==> src/rtl/bkm_e_iter.sv <==
// Sequential BKM E-mode engine: E(n+1) = E(n) * (1 + (d_x + j*d_y) * 2^-n), n = 1..N.
// The current index is published on n_out so the digit selector can answer in the same cycle.
module bkm_e_iter #(
  parameter int W        = 8,
  parameter int N        = 8,
  parameter int CNT_SIZE = 4
) (
  input  logic                clk,
  input  logic                rst_n,
  input  logic                ena,
  input  logic                start,
  input  logic [W-1:0]        x_in,
  input  logic [W-1:0]        y_in,
  input  logic [1:0]          d_x,
  input  logic [1:0]          d_y,
  output logic [CNT_SIZE-1:0] n_out,
  output logic                busy,
  output logic                done,
  output logic [W-1:0]        x_out,
  output logic [W-1:0]        y_out,
  output logic                ovf,
  output logic                err
);

  typedef enum logic [1:0] {IDLE, RUN, DONE} state_t;

  state_t               state;
  logic [CNT_SIZE-1:0]  n;
  logic signed [W-1:0]  x, y;
  logic signed [W+1:0]  tx, ty, sx, sy;

  function automatic logic signed [W+1:0] ext(input logic signed [W-1:0] v);
    return {{2{v[W-1]}}, v};
  endfunction

  // Digit "multiply": 01 -> +v, 11 -> -v, 00 and the illegal 10 -> 0.
  function automatic logic signed [W+1:0] dmul(input logic [1:0] d, input logic signed [W-1:0] v);
    case (d)
      2'b01:   return ext(v);
      2'b11:   return -ext(v);
      default: return '0;
    endcase
  endfunction

  function automatic logic sat_hit(input logic signed [W+1:0] v);
    return !(v[W+1:W-1] == 3'b000 || v[W+1:W-1] == 3'b111);
  endfunction

  function automatic logic signed [W-1:0] sat(input logic signed [W+1:0] v);
    if (!sat_hit(v))  return v[W-1:0];
    else if (v[W+1])  return {1'b1, {(W-1){1'b0}}};
    else              return {1'b0, {(W-1){1'b1}}};
  endfunction

  always_comb begin
    tx = dmul(d_x, x) - dmul(d_y, y);
    ty = dmul(d_y, x) + dmul(d_x, y);
    sx = ext(x) + (tx >>> n);
    sy = ext(y) + (ty >>> n);
  end

  always_ff @(posedge clk or negedge rst_n) begin
    if (!rst_n) begin
      state <= IDLE;
      n     <= '0;
      x     <= '0;
      y     <= '0;
      ovf   <= 1'b0;
      err   <= 1'b0;
    end else if (ena) begin
      case (state)
        IDLE: begin
          if (start) begin
            x     <= $signed(x_in);
            y     <= $signed(y_in);
            ovf   <= 1'b0;
            err   <= 1'b0;
            n     <= CNT_SIZE'(1);
            state <= RUN;
          end
        end
        RUN: begin
          x <= sat(sx);
          y <= sat(sy);
          if (sat_hit(sx) || sat_hit(sy)) ovf <= 1'b1;
          if (d_x == 2'b10 || d_y == 2'b10) err <= 1'b1;
          // n is cleared on the last iteration so n_out reads 0 outside RUN.
          if (n == CNT_SIZE'(N)) begin
            n     <= '0;
            state <= DONE;
          end else begin
            n <= n + CNT_SIZE'(1);
          end
        end
        DONE:    state <= IDLE;
        default: state <= IDLE;
      endcase
    end
  end

  assign n_out = n;
  assign busy  = (state == RUN);
  assign done  = (state == DONE) && ena;
  assign x_out = x;
  assign y_out = y;

endmodule

==> config.mk <==
export PLATFORM = ihp-sg13g2
export DESIGN_NAME = bkm_e_iter
export DESIGN_NICKNAME = d
export VERILOG_FILES = /design/src/rtl/bkm_e_iter.sv
export SDC_FILE = /design/constraint.sdc
export NUM_CORES = 1
export LEC_CHECK = 0
export BUFFER_PORTS_ARGS = -buffer_cell sg13g2_buf_4
export CAP_MARGIN = 10
export CORE_ASPECT_RATIO = 1.25
export CORE_MARGIN = 20
export CORE_UTILIZATION = 35
export DETAILED_ROUTE_END_ITERATION = 16
export GPL_TIMING_DRIVEN = 0
export PLACE_DENSITY = 0.63
export SYNTH_ARGS = -nofsm -noshare
export SYNTH_HDL_FRONTEND = slang
export SYNTH_SLANG_ARGS = --single-unit
export TNS_END_PERCENT = 20
==> constraint.sdc <==
create_clock -name clk -period 3.83 [get_ports clk]
set_input_delay 0.766 -clock clk [delete_from_list [all_inputs] [get_ports clk]]
set_output_delay 0.766 -clock clk [all_outputs]
set_load 0.05 [all_outputs]
==> results.md, run 1 <==
* Outcome: complete, but fails checks
* Failing checks: setup timing
* Slew Viols, Final at 0
* Metal3 routed WL at 14760 µm
* Pins over their fanout limit at 0
* Clock Latency Late Sink at 0.15 ns
* Top-area cell type share of the netlist area at approximately 11%
* Main flop type after synthesis: dfrbpq_1
* WP data required at 3.82 ns
* Worst rel slew slack at 71.02%
* H-Tree Depth at 2
* Port bufs at 43
* Post-synth top area cell: dfrbpq_1
* Synth Instances at 961
* Die height at 236.3 µm
* Cell mode on critical path: buf_16
* Mapped Avg Cell Area at 11.23 µm²
* Area of the core at 30170 µm²
* Post-synthesis sequential area ratio at 10.90%
* Synth unique cells at 39
* Critical Path Start: d_x[0]
* Yosys reg bits at 24
* Most frequent cell after synthesis: nand2_1
* Worst Skew at around 0.0022 ns
* CP max stage delay at 0.25 ns
* Grt total ovfl at 0
* Final worst slack at -0.4788 ns
* CP max FO at 8
* Hold Crit Depth at 2
* RSZ-0062 raised after global routing: yes
* ANT nets after route at 0
* Metal4 WL post-DR at 6158 µm
* Wl on Metal2 at 17260 µm
* Post-Route WL at 38260 µm
* Crit-path slowest cell: or4_1
* Longest Clk Path Bufs at 2
* Syn-to-layout area delta at 32.89%
* Row cnt at 51
* Worst Max-Slew Pin Slew at 0.7268 ns
* Clock net sink count at 24
* Via density at 7.147
* Routability congestion estimate at approximately 0.53
* Layout fillers at 1892
* Initial drt markers at roughly 890
* Initial Util at a little over a third
* Worst setup EP type: flip-flop
* Share of post-route cells with drive strength above 1 at 17.02%
* Nets at 1266
* Min Tclk post-route at around 4.3 ns
* Hold Crit Class: flip-flop to flip-flop
* Root buffer cell: buf_8
* Synth warnings at 1
* Final hold violation count at 0
* DR DRC count at 0
* Reg clk slew, reported paths at 0.03 ns
* Worst Reg-to-Reg Cells at 26
* Num CTS Buffers at 5
* Startpoint class of the critical path: primary input
* WL/cell at 30.86 µm
* RR Startpoint: y_out[0]
* Total Neg Setup Slack at -6.151 ns
* # Taps at 0
* Antenna cell count at 0
* First-pass GRT wire length at around 57000 µm
* IO Pins at 48
* Peak Freq at 232.1 MHz
* Vias in the first global route at 8026
* Synthesized area at 10790 µm²
* Hold_sp: err
* Largest net degree at the start of global routing at 9
* Die W at 197.0 µm
* Mapped Nets at 985
* Critical path type: primary input to flip-flop
* Initial antenna violation count at 0
* WP data arrival at 4.30 ns
* Die footprint at 46560 µm²
* Hold EP: err
* Post-synth top cells: nand2_1 (117), o21ai_1 (96), nor2_1 (71), a21oi_1 (67), buf_1 (45)
* Reg-to-reg slack, setup at -0.41 ns
* CTS tree: built
* Worst reg2reg path endpoint: x_out[1]
* Period utilization at 112.5%
* Max_cap viols at 0
* Final setup vio count at 17
* Final HPWL DP at a little under 30000 µm
* Setup WS pre-CTS at -1.479 ns
* Pre-Repair DR Iteration Count at 5
* Tot GR Track Use at 10.64%
* CTS Hold Bufs at 0
* DR vias at 8862
* Synth area leaders: dfrbpq_1 (11%), o21ai_1 (8.1%), nand2_1 (7.9%)
## per-stage QoR
| step | hold slack [ns] | instance area [µm²] | instances | utilization (%) |
|---|---|---|---|---|
| 2_1_floorplan | 0.3252 | 10930 | 961 | - |
| 4_1_cts | 0.2920 | 13690 | 1195 | 45.39 |
| 3_3_place_gp | 0.2787 | 11550 | 1004 | 38.30 |
| 3_5_place_dp | 0.2833 | 12030 | 1069 | 39.87 |
| 6_report | 0.2934 | 14340 | 1240 | 47.53 |
| 5_1_grt | 0.3091 | 14340 | 1240 | 47.53 |
## routing by layer
layer / part of all wire (%) / track usage (%) / up-vias
Metal3: 39 / 14.28 / 731
Metal1: - / - / 4040
Metal5: 0.22 / 0.05229 / -
Metal4: 16 / 2.548 / 14
Metal2: 45 / 27.67 / 4077
## repair_timing
item,CTS,global route
setup buffers,122,61
hold endpoints to repair,0,0
gates resized for setup,89,44
pin swaps,75,90
setup endpoints to repair,17,17
## cells by family after synthesis
kind of cell / count (synthesis) / synth area share (%)
AOI/OAI and AO/OA: 264 / 26.06
xor gates and xnor gates: 52 / 6.996
muxes: 33 / 6.306
and+or+nand+nor: 457 / 39.28
DFF: 24 / 10.90
buffers and inverters: 131 / 10.46
## registers in the layout, summed over array words and instances (netlist names)
signal	cells
state	2
n_out	4
ovf	1
x_out	8
err	1
y_out	8
## layout by cell type, fill, tap and decap left out, types with 31 or more instances in the layout
cell type,count
nand3_1,42
a221oi_1,44
a21o_1,33
a21oi_1,57
buf_4,60
nor3_1,35
inv_1,36
xnor2_1,41
nor2_1,67
o21ai_1,96
and2_1,31
nand2_1,109
buf_2,46
buf_1,226
## worst max-delay path: cells and delay by family
kind | cells | cell delay [ns]
AO/OA/AOI/OAI | 11 | 1.62
AND/OR/NAND/NOR | 7 | 0.99
buffers and inverters | 9 | 0.79
multiplexers | 1 | 0.13
## cell type report
cell class | instances | area (µm²) | share of cell area (%)
buffer | 89 | 1227 | 8.554
clock buffer | 5 | 117.9 | 0.8225
inverter | 39 | 217.7 | 1.518
multi-input combinational | 806 | 8727 | 60.86
sequential | 24 | 1176 | 8.199
timing repair buffer | 277 | 2874 | 20.04
## worst max-delay path by stage
stage	end	cells past startpoint	slack, ns
CTS	x_out[1]	28	-0.33
finish	x_out[1]	28	-0.48
floorplan	x_out[2]	25	-0.01
global placement	y_out[5]	23	-0.82
detailed placement	x_out[3]	27	-1.48
global route	x_out[1]	35	-0.67
Power of run 1 is not shown: default switching activity piles up to over one toggle a cycle in this logic, so the estimate is an artifact.
==> run 2: changes to the inputs <==
--- a/config.mk
+++ b/config.mk
@@ -12,7 +12,7 @@
 export CORE_UTILIZATION = 35
 export DETAILED_ROUTE_END_ITERATION = 16
 export GPL_TIMING_DRIVEN = 0
-export PLACE_DENSITY = 0.63
+export PLACE_DENSITY = 0.62
 export SYNTH_ARGS = -nofsm -noshare
 export SYNTH_HDL_FRONTEND = slang
 export SYNTH_SLANG_ARGS = --single-unit
==> results.md, run 2 (same netlist as run 1, synthesis figures left out) <==
* Hold WS at 0.2899 ns (-0.003483 ns)
* Num CTS Buffers at 5 (unchanged)
* IO Pins at 48 (unchanged)
* First-pass GRT wire length at 56180 µm (-1.0%)
* Peak Freq at 226.7 MHz (-2.3%)
* Pins over their fanout limit at 0 (unchanged)
* Final setup vio count at 17 (unchanged)
* ANT nets after route at 0 (unchanged)
* H-Tree Depth at 2 (unchanged)
* Most frequent cells in the layout: buf_1 (215), nand2_1 (112), o21ai_1 (96), nor2_1 (68), a21oi_1 (64)
* WL/cell at 31.07 µm (+0.69%)
* CTS tree: built
* Clock Latency Late Sink at 0.15 ns (about the same)
* Die height at 236.3 µm (unchanged)
* Min Tclk post-route at 4.412 ns (+0.1031 ns)
* Die footprint at 46560 µm² (unchanged)
* Hold Crit Class: flip-flop to flip-flop
* DR vias at 8712 (-1.7%)
* Startpoint class of the critical path: primary input
* Nets at 1246 (-1.6%)
* Critical path type: primary input to flip-flop
* Row cnt at 51 (unchanged)
* Outcome: complete, but fails checks
* Worst rel slew slack at 82.83% (+12 points)
* Critical Path Start: d_x[0]
* Antenna cell count at 0 (unchanged)
* Post-Route WL at 37910 µm (-0.94%)
* Reg clk slew, reported paths at 0.03 ns (about the same)
* Period utilization at 115.2% (+2.7 points)
* Reg-to-reg slack, setup at -0.49 ns (-0.08 ns)
* Initial Util at 35.77% (unchanged)
* Tot GR Track Use at 10.62% (-0.021 points)
* Initial antenna violation count at 0 (unchanged)
* Grt total ovfl at 0 (unchanged)
* Worst Max-Slew Pin Slew at 0.4306 ns (-0.2962 ns)
* Worst Skew at 0.004407 ns (+0.002188 ns)
* Final hold violation count at 0 (unchanged)
* WP data required at 3.82 ns (about the same)
* Final worst slack at -0.5819 ns (-0.1031 ns)
* Most common cell after layout, fill and taps aside: buf_1
* Failing checks: setup timing
* Worst setup EP type: flip-flop
* RSZ-0062 raised after global routing: yes
* Port bufs at 43 (unchanged)
* CP max FO at 6 (-2)
* RR Startpoint: y_out[2]
* Root buffer cell: buf_8
* DR DRC count at 0 (unchanged)
* Slew Viols, Final at 0 (unchanged)
* Largest net degree at the start of global routing at 9 (unchanged)
* Max_cap viols at 0 (unchanged)
* Syn-to-layout area delta at 28.89%
* Pre-Repair DR Iteration Count at 5 (unchanged)
* WP data arrival at 4.41 ns (+0.11 ns)
* Die W at 197.0 µm (unchanged)
* Longest Clk Path Bufs at 2 (unchanged)
* CTS Hold Bufs at 0 (unchanged)
* Via density at 7.141 (about the same)
* Area of the core at 30170 µm² (unchanged)
* Initial drt markers at 740 (-16%)
* Vias in the first global route at 7911 (-1.4%)
* Share of post-route cells with drive strength above 1 at 15.25% (-1.8 points)
* Final HPWL DP at 29710 µm (+0.62%)
* Routability congestion estimate at 0.5279 (+0.51%)
* Clock net sink count at 24 (unchanged)
* Hold_sp: err
* # Taps at 0 (unchanged)
* Total Neg Setup Slack at -8.136 ns (-1.985 ns)
==> run 2: cell types whose count changed in the layout (fill, tap and decap cells not counted), moves of 2 or more <==
cell	change
a21oi_1	+7
buf_2	-2
nand2_2	-3
a21o_1	+2
inv_2	-2
and2_2	-2
and2_1	+2
a21oi_2	-7
a21o_2	-2
buf_16	-6
buf_1	-11
inv_1	+2
nand2_1	+3
buf_4	-2
==> run 2: metal layers <==
layer   vias up  GRT usage (%)  wire (µm)
Metal1     3995              -          -
Metal2     4005          27.76      17400
Metal3      702          14.00      14550
Metal4       10          2.799       5924
Metal5        -              0         30
==> run 2: what timing repair did <==
| action | in CTS | in global routing |
|---|---|---|
| endpoints found under the setup margin | 17 | 17 |
| setup buffers | 142 | 14 |
| gates cloned | 0 | 0 |
| resized for setup | 94 | 9 |
| pin swaps | 91 | 47 |
==> run 2: cell type report <==
type	instances	area [µm²]
fill	1951	16260
multi-input combinational	806	8675
timing repair buffer	255	2580
sequential	24	1176
buffer	91	1145
inverter	39	214.1
clock buffer	5	117.9
==> run 2: final timing paths <==
kind | endpoint | depth (start not counted)
worst min register to register | err | 2
worst min-delay path | err | 2
worst max register to register | x_out[5] | 31
min in group asynchronous | y_out[3] | 1
max in group asynchronous | y_out[6] | 4
worst max-delay path | x_out[1] | 28
==> run 2: through the flow <==
stage	util, %	cells	area (µm²)	setup WS, ns
floorplan	-	961	10930	-0.01164
global placement	38.30	1004	11550	-0.8044
detailed placement	39.87	1069	12030	-1.432
CTS	45.79	1212	13810	-0.3758
global route	46.10	1220	13910	-0.7610
finish	46.10	1220	13910	-0.5819
==> run 2: critical path: stages <==
cell      delay, ns
buf_16         0.06
buf_16         0.07
buf_16         0.07
buf_16         0.07
buf_16         0.07
and2_1         0.07
mux2_1         0.14
a221oi_1       0.25
a21oi_1        0.12
a221oi_1       0.23
a221oi_1       0.16
a221oi_1       0.20
buf_4          0.15
buf_16         0.07
o21ai_1        0.10
nor4_2         0.18
buf_2          0.14
nand3_1        0.09
nand4_1        0.11
nand2_1        0.10
a21oi_2        0.18
nor4_2         0.10
or4_1          0.24
o21ai_1        0.17
a221oi_1       0.12
buf_2          0.14
a21o_1         0.12
a22oi_1        0.13
Power of run 2 is left out for the same reason.
==> run 3: changes to the inputs <==
--- a/config.mk
+++ b/config.mk
@@ -8,7 +8,7 @@
 export BUFFER_PORTS_ARGS = -buffer_cell sg13g2_buf_4
 export CAP_MARGIN = 10
 export CORE_ASPECT_RATIO = 1.25
-export CORE_MARGIN = 20
+export CORE_MARGIN = 24
 export CORE_UTILIZATION = 35
 export DETAILED_ROUTE_END_ITERATION = 16
 export GPL_TIMING_DRIVEN = 0
==> results.md, run 3 (same netlist as run 1, synthesis figures left out) <==
* Outcome: complete, but fails checks
* Failing checks: setup timing
* Longest Clk Path Bufs at 2 (unchanged)
* Min Tclk post-route at 4.362 ns (-0.04971 ns)
* Final worst slack at -0.5322 ns (+0.04971 ns)
* Most common cell after layout, fill and taps aside: buf_1
* Grt total ovfl at 0 (unchanged)
* Initial Util at 35.66% (-0.11 points)
* Final Util at 45.25% (-0.85 points)
* WP data required at 3.83 ns (about the same)
* ANT nets after route at 0 (unchanged)
* Grt Metal3 use at 13.25% (-0.74 points)
* Pre-Repair DR Iteration Count at 5 (unchanged)
* WL/cell at 31.25 µm (+0.57%)
* Period utilization at 113.9% (-1.3 points)
* Final HPWL DP at 29800 µm (+0.31%)
* Hold Crit Class: flip-flop to flip-flop
* Worst setup EP type: flip-flop
* Crit-path slowest cell: or4_1
* Final hold violation count at 0 (unchanged)
* Pins over their fanout limit at 0 (unchanged)
* Via density at 7.223 (+1.1%)
* Reg clk slew, reported paths at 0.03 ns (about the same)
* Antenna cell count at 0 (unchanged)
* IO Pins at 48 (unchanged)
* WP buf/inv at 9 (unchanged)
* Startpoint class of the critical path: primary input
* Nets at 1220 (-2.1%)
* Initial antenna violation count at 0 (unchanged)
* H-Tree Depth at 2 (unchanged)
* CP max stage delay at 0.26 ns (about the same)
* Row cnt at 51 (unchanged)
* Final Cell Area at 13690 µm² (-1.5%)
* Die W at 205.0 µm (+4.1%)
* Port bufs at 43 (unchanged)
* CP max FO at 6 (unchanged)
* Worst rel slew slack at 71.29% (-12 points)
* DR DRC count at 0 (unchanged)
* Die height at 244.3 µm (+3.4%)
* Grt peak-use layer: Metal2
* Cell mode on critical path: buf_1
* Placed cell areas at 12030 µm² (unchanged)
* First-pass GRT wire length at 55740 µm (-0.79%)
* Initial drt markers at 907 (+23%)
* Worst Max-Slew Pin Slew at 0.7199 ns (+0.2893 ns)
* CTS tree: built
* Global routing usage on Metal4 at 2.572% (-0.23 points)
* Most frequent cells in the layout: buf_1 (188), nand2_1 (113), o21ai_1 (96), nor2_1 (71), a21oi_1 (62)
* Peak Freq at 229.2 MHz (+1.1%)
* Largest net degree at the start of global routing at 9 (unchanged)
* Setup WS pre-CTS at -1.466 ns (-0.03458 ns)
* Tot GR Track Use at 9.739% (-0.88 points)
* Slew Viols, Final at 0 (unchanged)
* RSZ-0062 raised after global routing: yes
* Die footprint at 50090 µm² (+7.6%)
* Clock net sink count at 24 (unchanged)
* Num CTS Buffers at 5 (unchanged)
* Syn-to-layout area delta at 26.90%
* Routability congestion estimate at 0.5381 (+1.9%)
* Max_cap viols at 0 (unchanged)
* Area of the core at 30260 µm² (+0.31%)
* DR vias at 8624 (-1.0%)
* Share of post-route cells with drive strength above 1 at 15.33% (+0.081 points)
* Clock Latency Late Sink at 0.15 ns (about the same)
* # Taps at 0 (unchanged)
* Worst Skew at 0.002324 ns (-0.002084 ns)
* Top Family by Delay on Critical Path: compound AO/OA/AOI/OAI gates
* Vias in the first global route at 7966 (+0.70%)
* WP data arrival at 4.36 ns (-0.05 ns)
* Critical path type: primary input to flip-flop
* Post-Route WL at 37310 µm (-1.6%)
* Reg-to-reg slack, setup at -0.44 ns (+0.05 ns)
* Routing usage on Metal2 at 24.82% (-2.9 points)
* Final setup vio count at 17 (unchanged)
* Root buffer cell: buf_8
## run 3: cell count changes in the layout (fill, tap and decap cells not counted), sizes merged
| cell | delta |
|---|---|
| buf | -26 |
## run 3: final cells by class
class,count,area (µm²)
clock buffer,5,117.9
inverter,39,215.9
sequential,24,1176
multi-input combinational,806,8646
fill,1942,16570
timing repair buffer,231,2408
buffer,89,1130
## run 3: layer usage
metal / part of all wire (%) / up-vias / routed length (µm)
Metal2: 46 / 4010 / 17060
Metal1: - / 3942 / -
Metal5: 0.20 / - / 76
Metal3: 39 / 656 / 14600
Metal4: 15 / 16 / 5566
## run 3: path summary, 6_finish.rpt
kind / to / from / cells after the start
setup / recovery: y_out[3] / d_y[1] / 28
hold / removal: err / err / 2
setup reg to reg: y_out[3] / y_out[1] / 28
hold reg to reg: err / err / 2
max in group asynchronous: n_out[0] / rst_n / 3
min in group asynchronous: n_out[3] / rst_n / 1
## run 3: worst reg2reg max path, delay by kind of cell (launching register included)
family	cells	stage delay (ns)
buffers and inverters	9	0.91
XOR/XNOR	2	0.29
AND/OR/NAND/NOR	5	1.00
AO/OA/AOI/OAI	12	1.71
flip-flops	1	0.21
## run 3: timing repair
action	4_1_cts	5_1_grt
setup endpoints to repair	17	17
hold buffers	0	0
setup buffers	114	13
gates cloned	0	0
resized for setup	80	15
pin swaps	74	35
## run 3: metrics by stage
stage	hold WS, ns	std cells	TNS [ns]
detailed placement	0.2836	1069	-22.37
global route	0.3294	1194	-11.70
CTS	0.2941	1185	-6.004
floorplan	0.3252	961	-0.03492
global placement	0.2815	1004	-12.39
finish	0.2973	1194	-8.208
Power of run 3 is left out for the same reason.
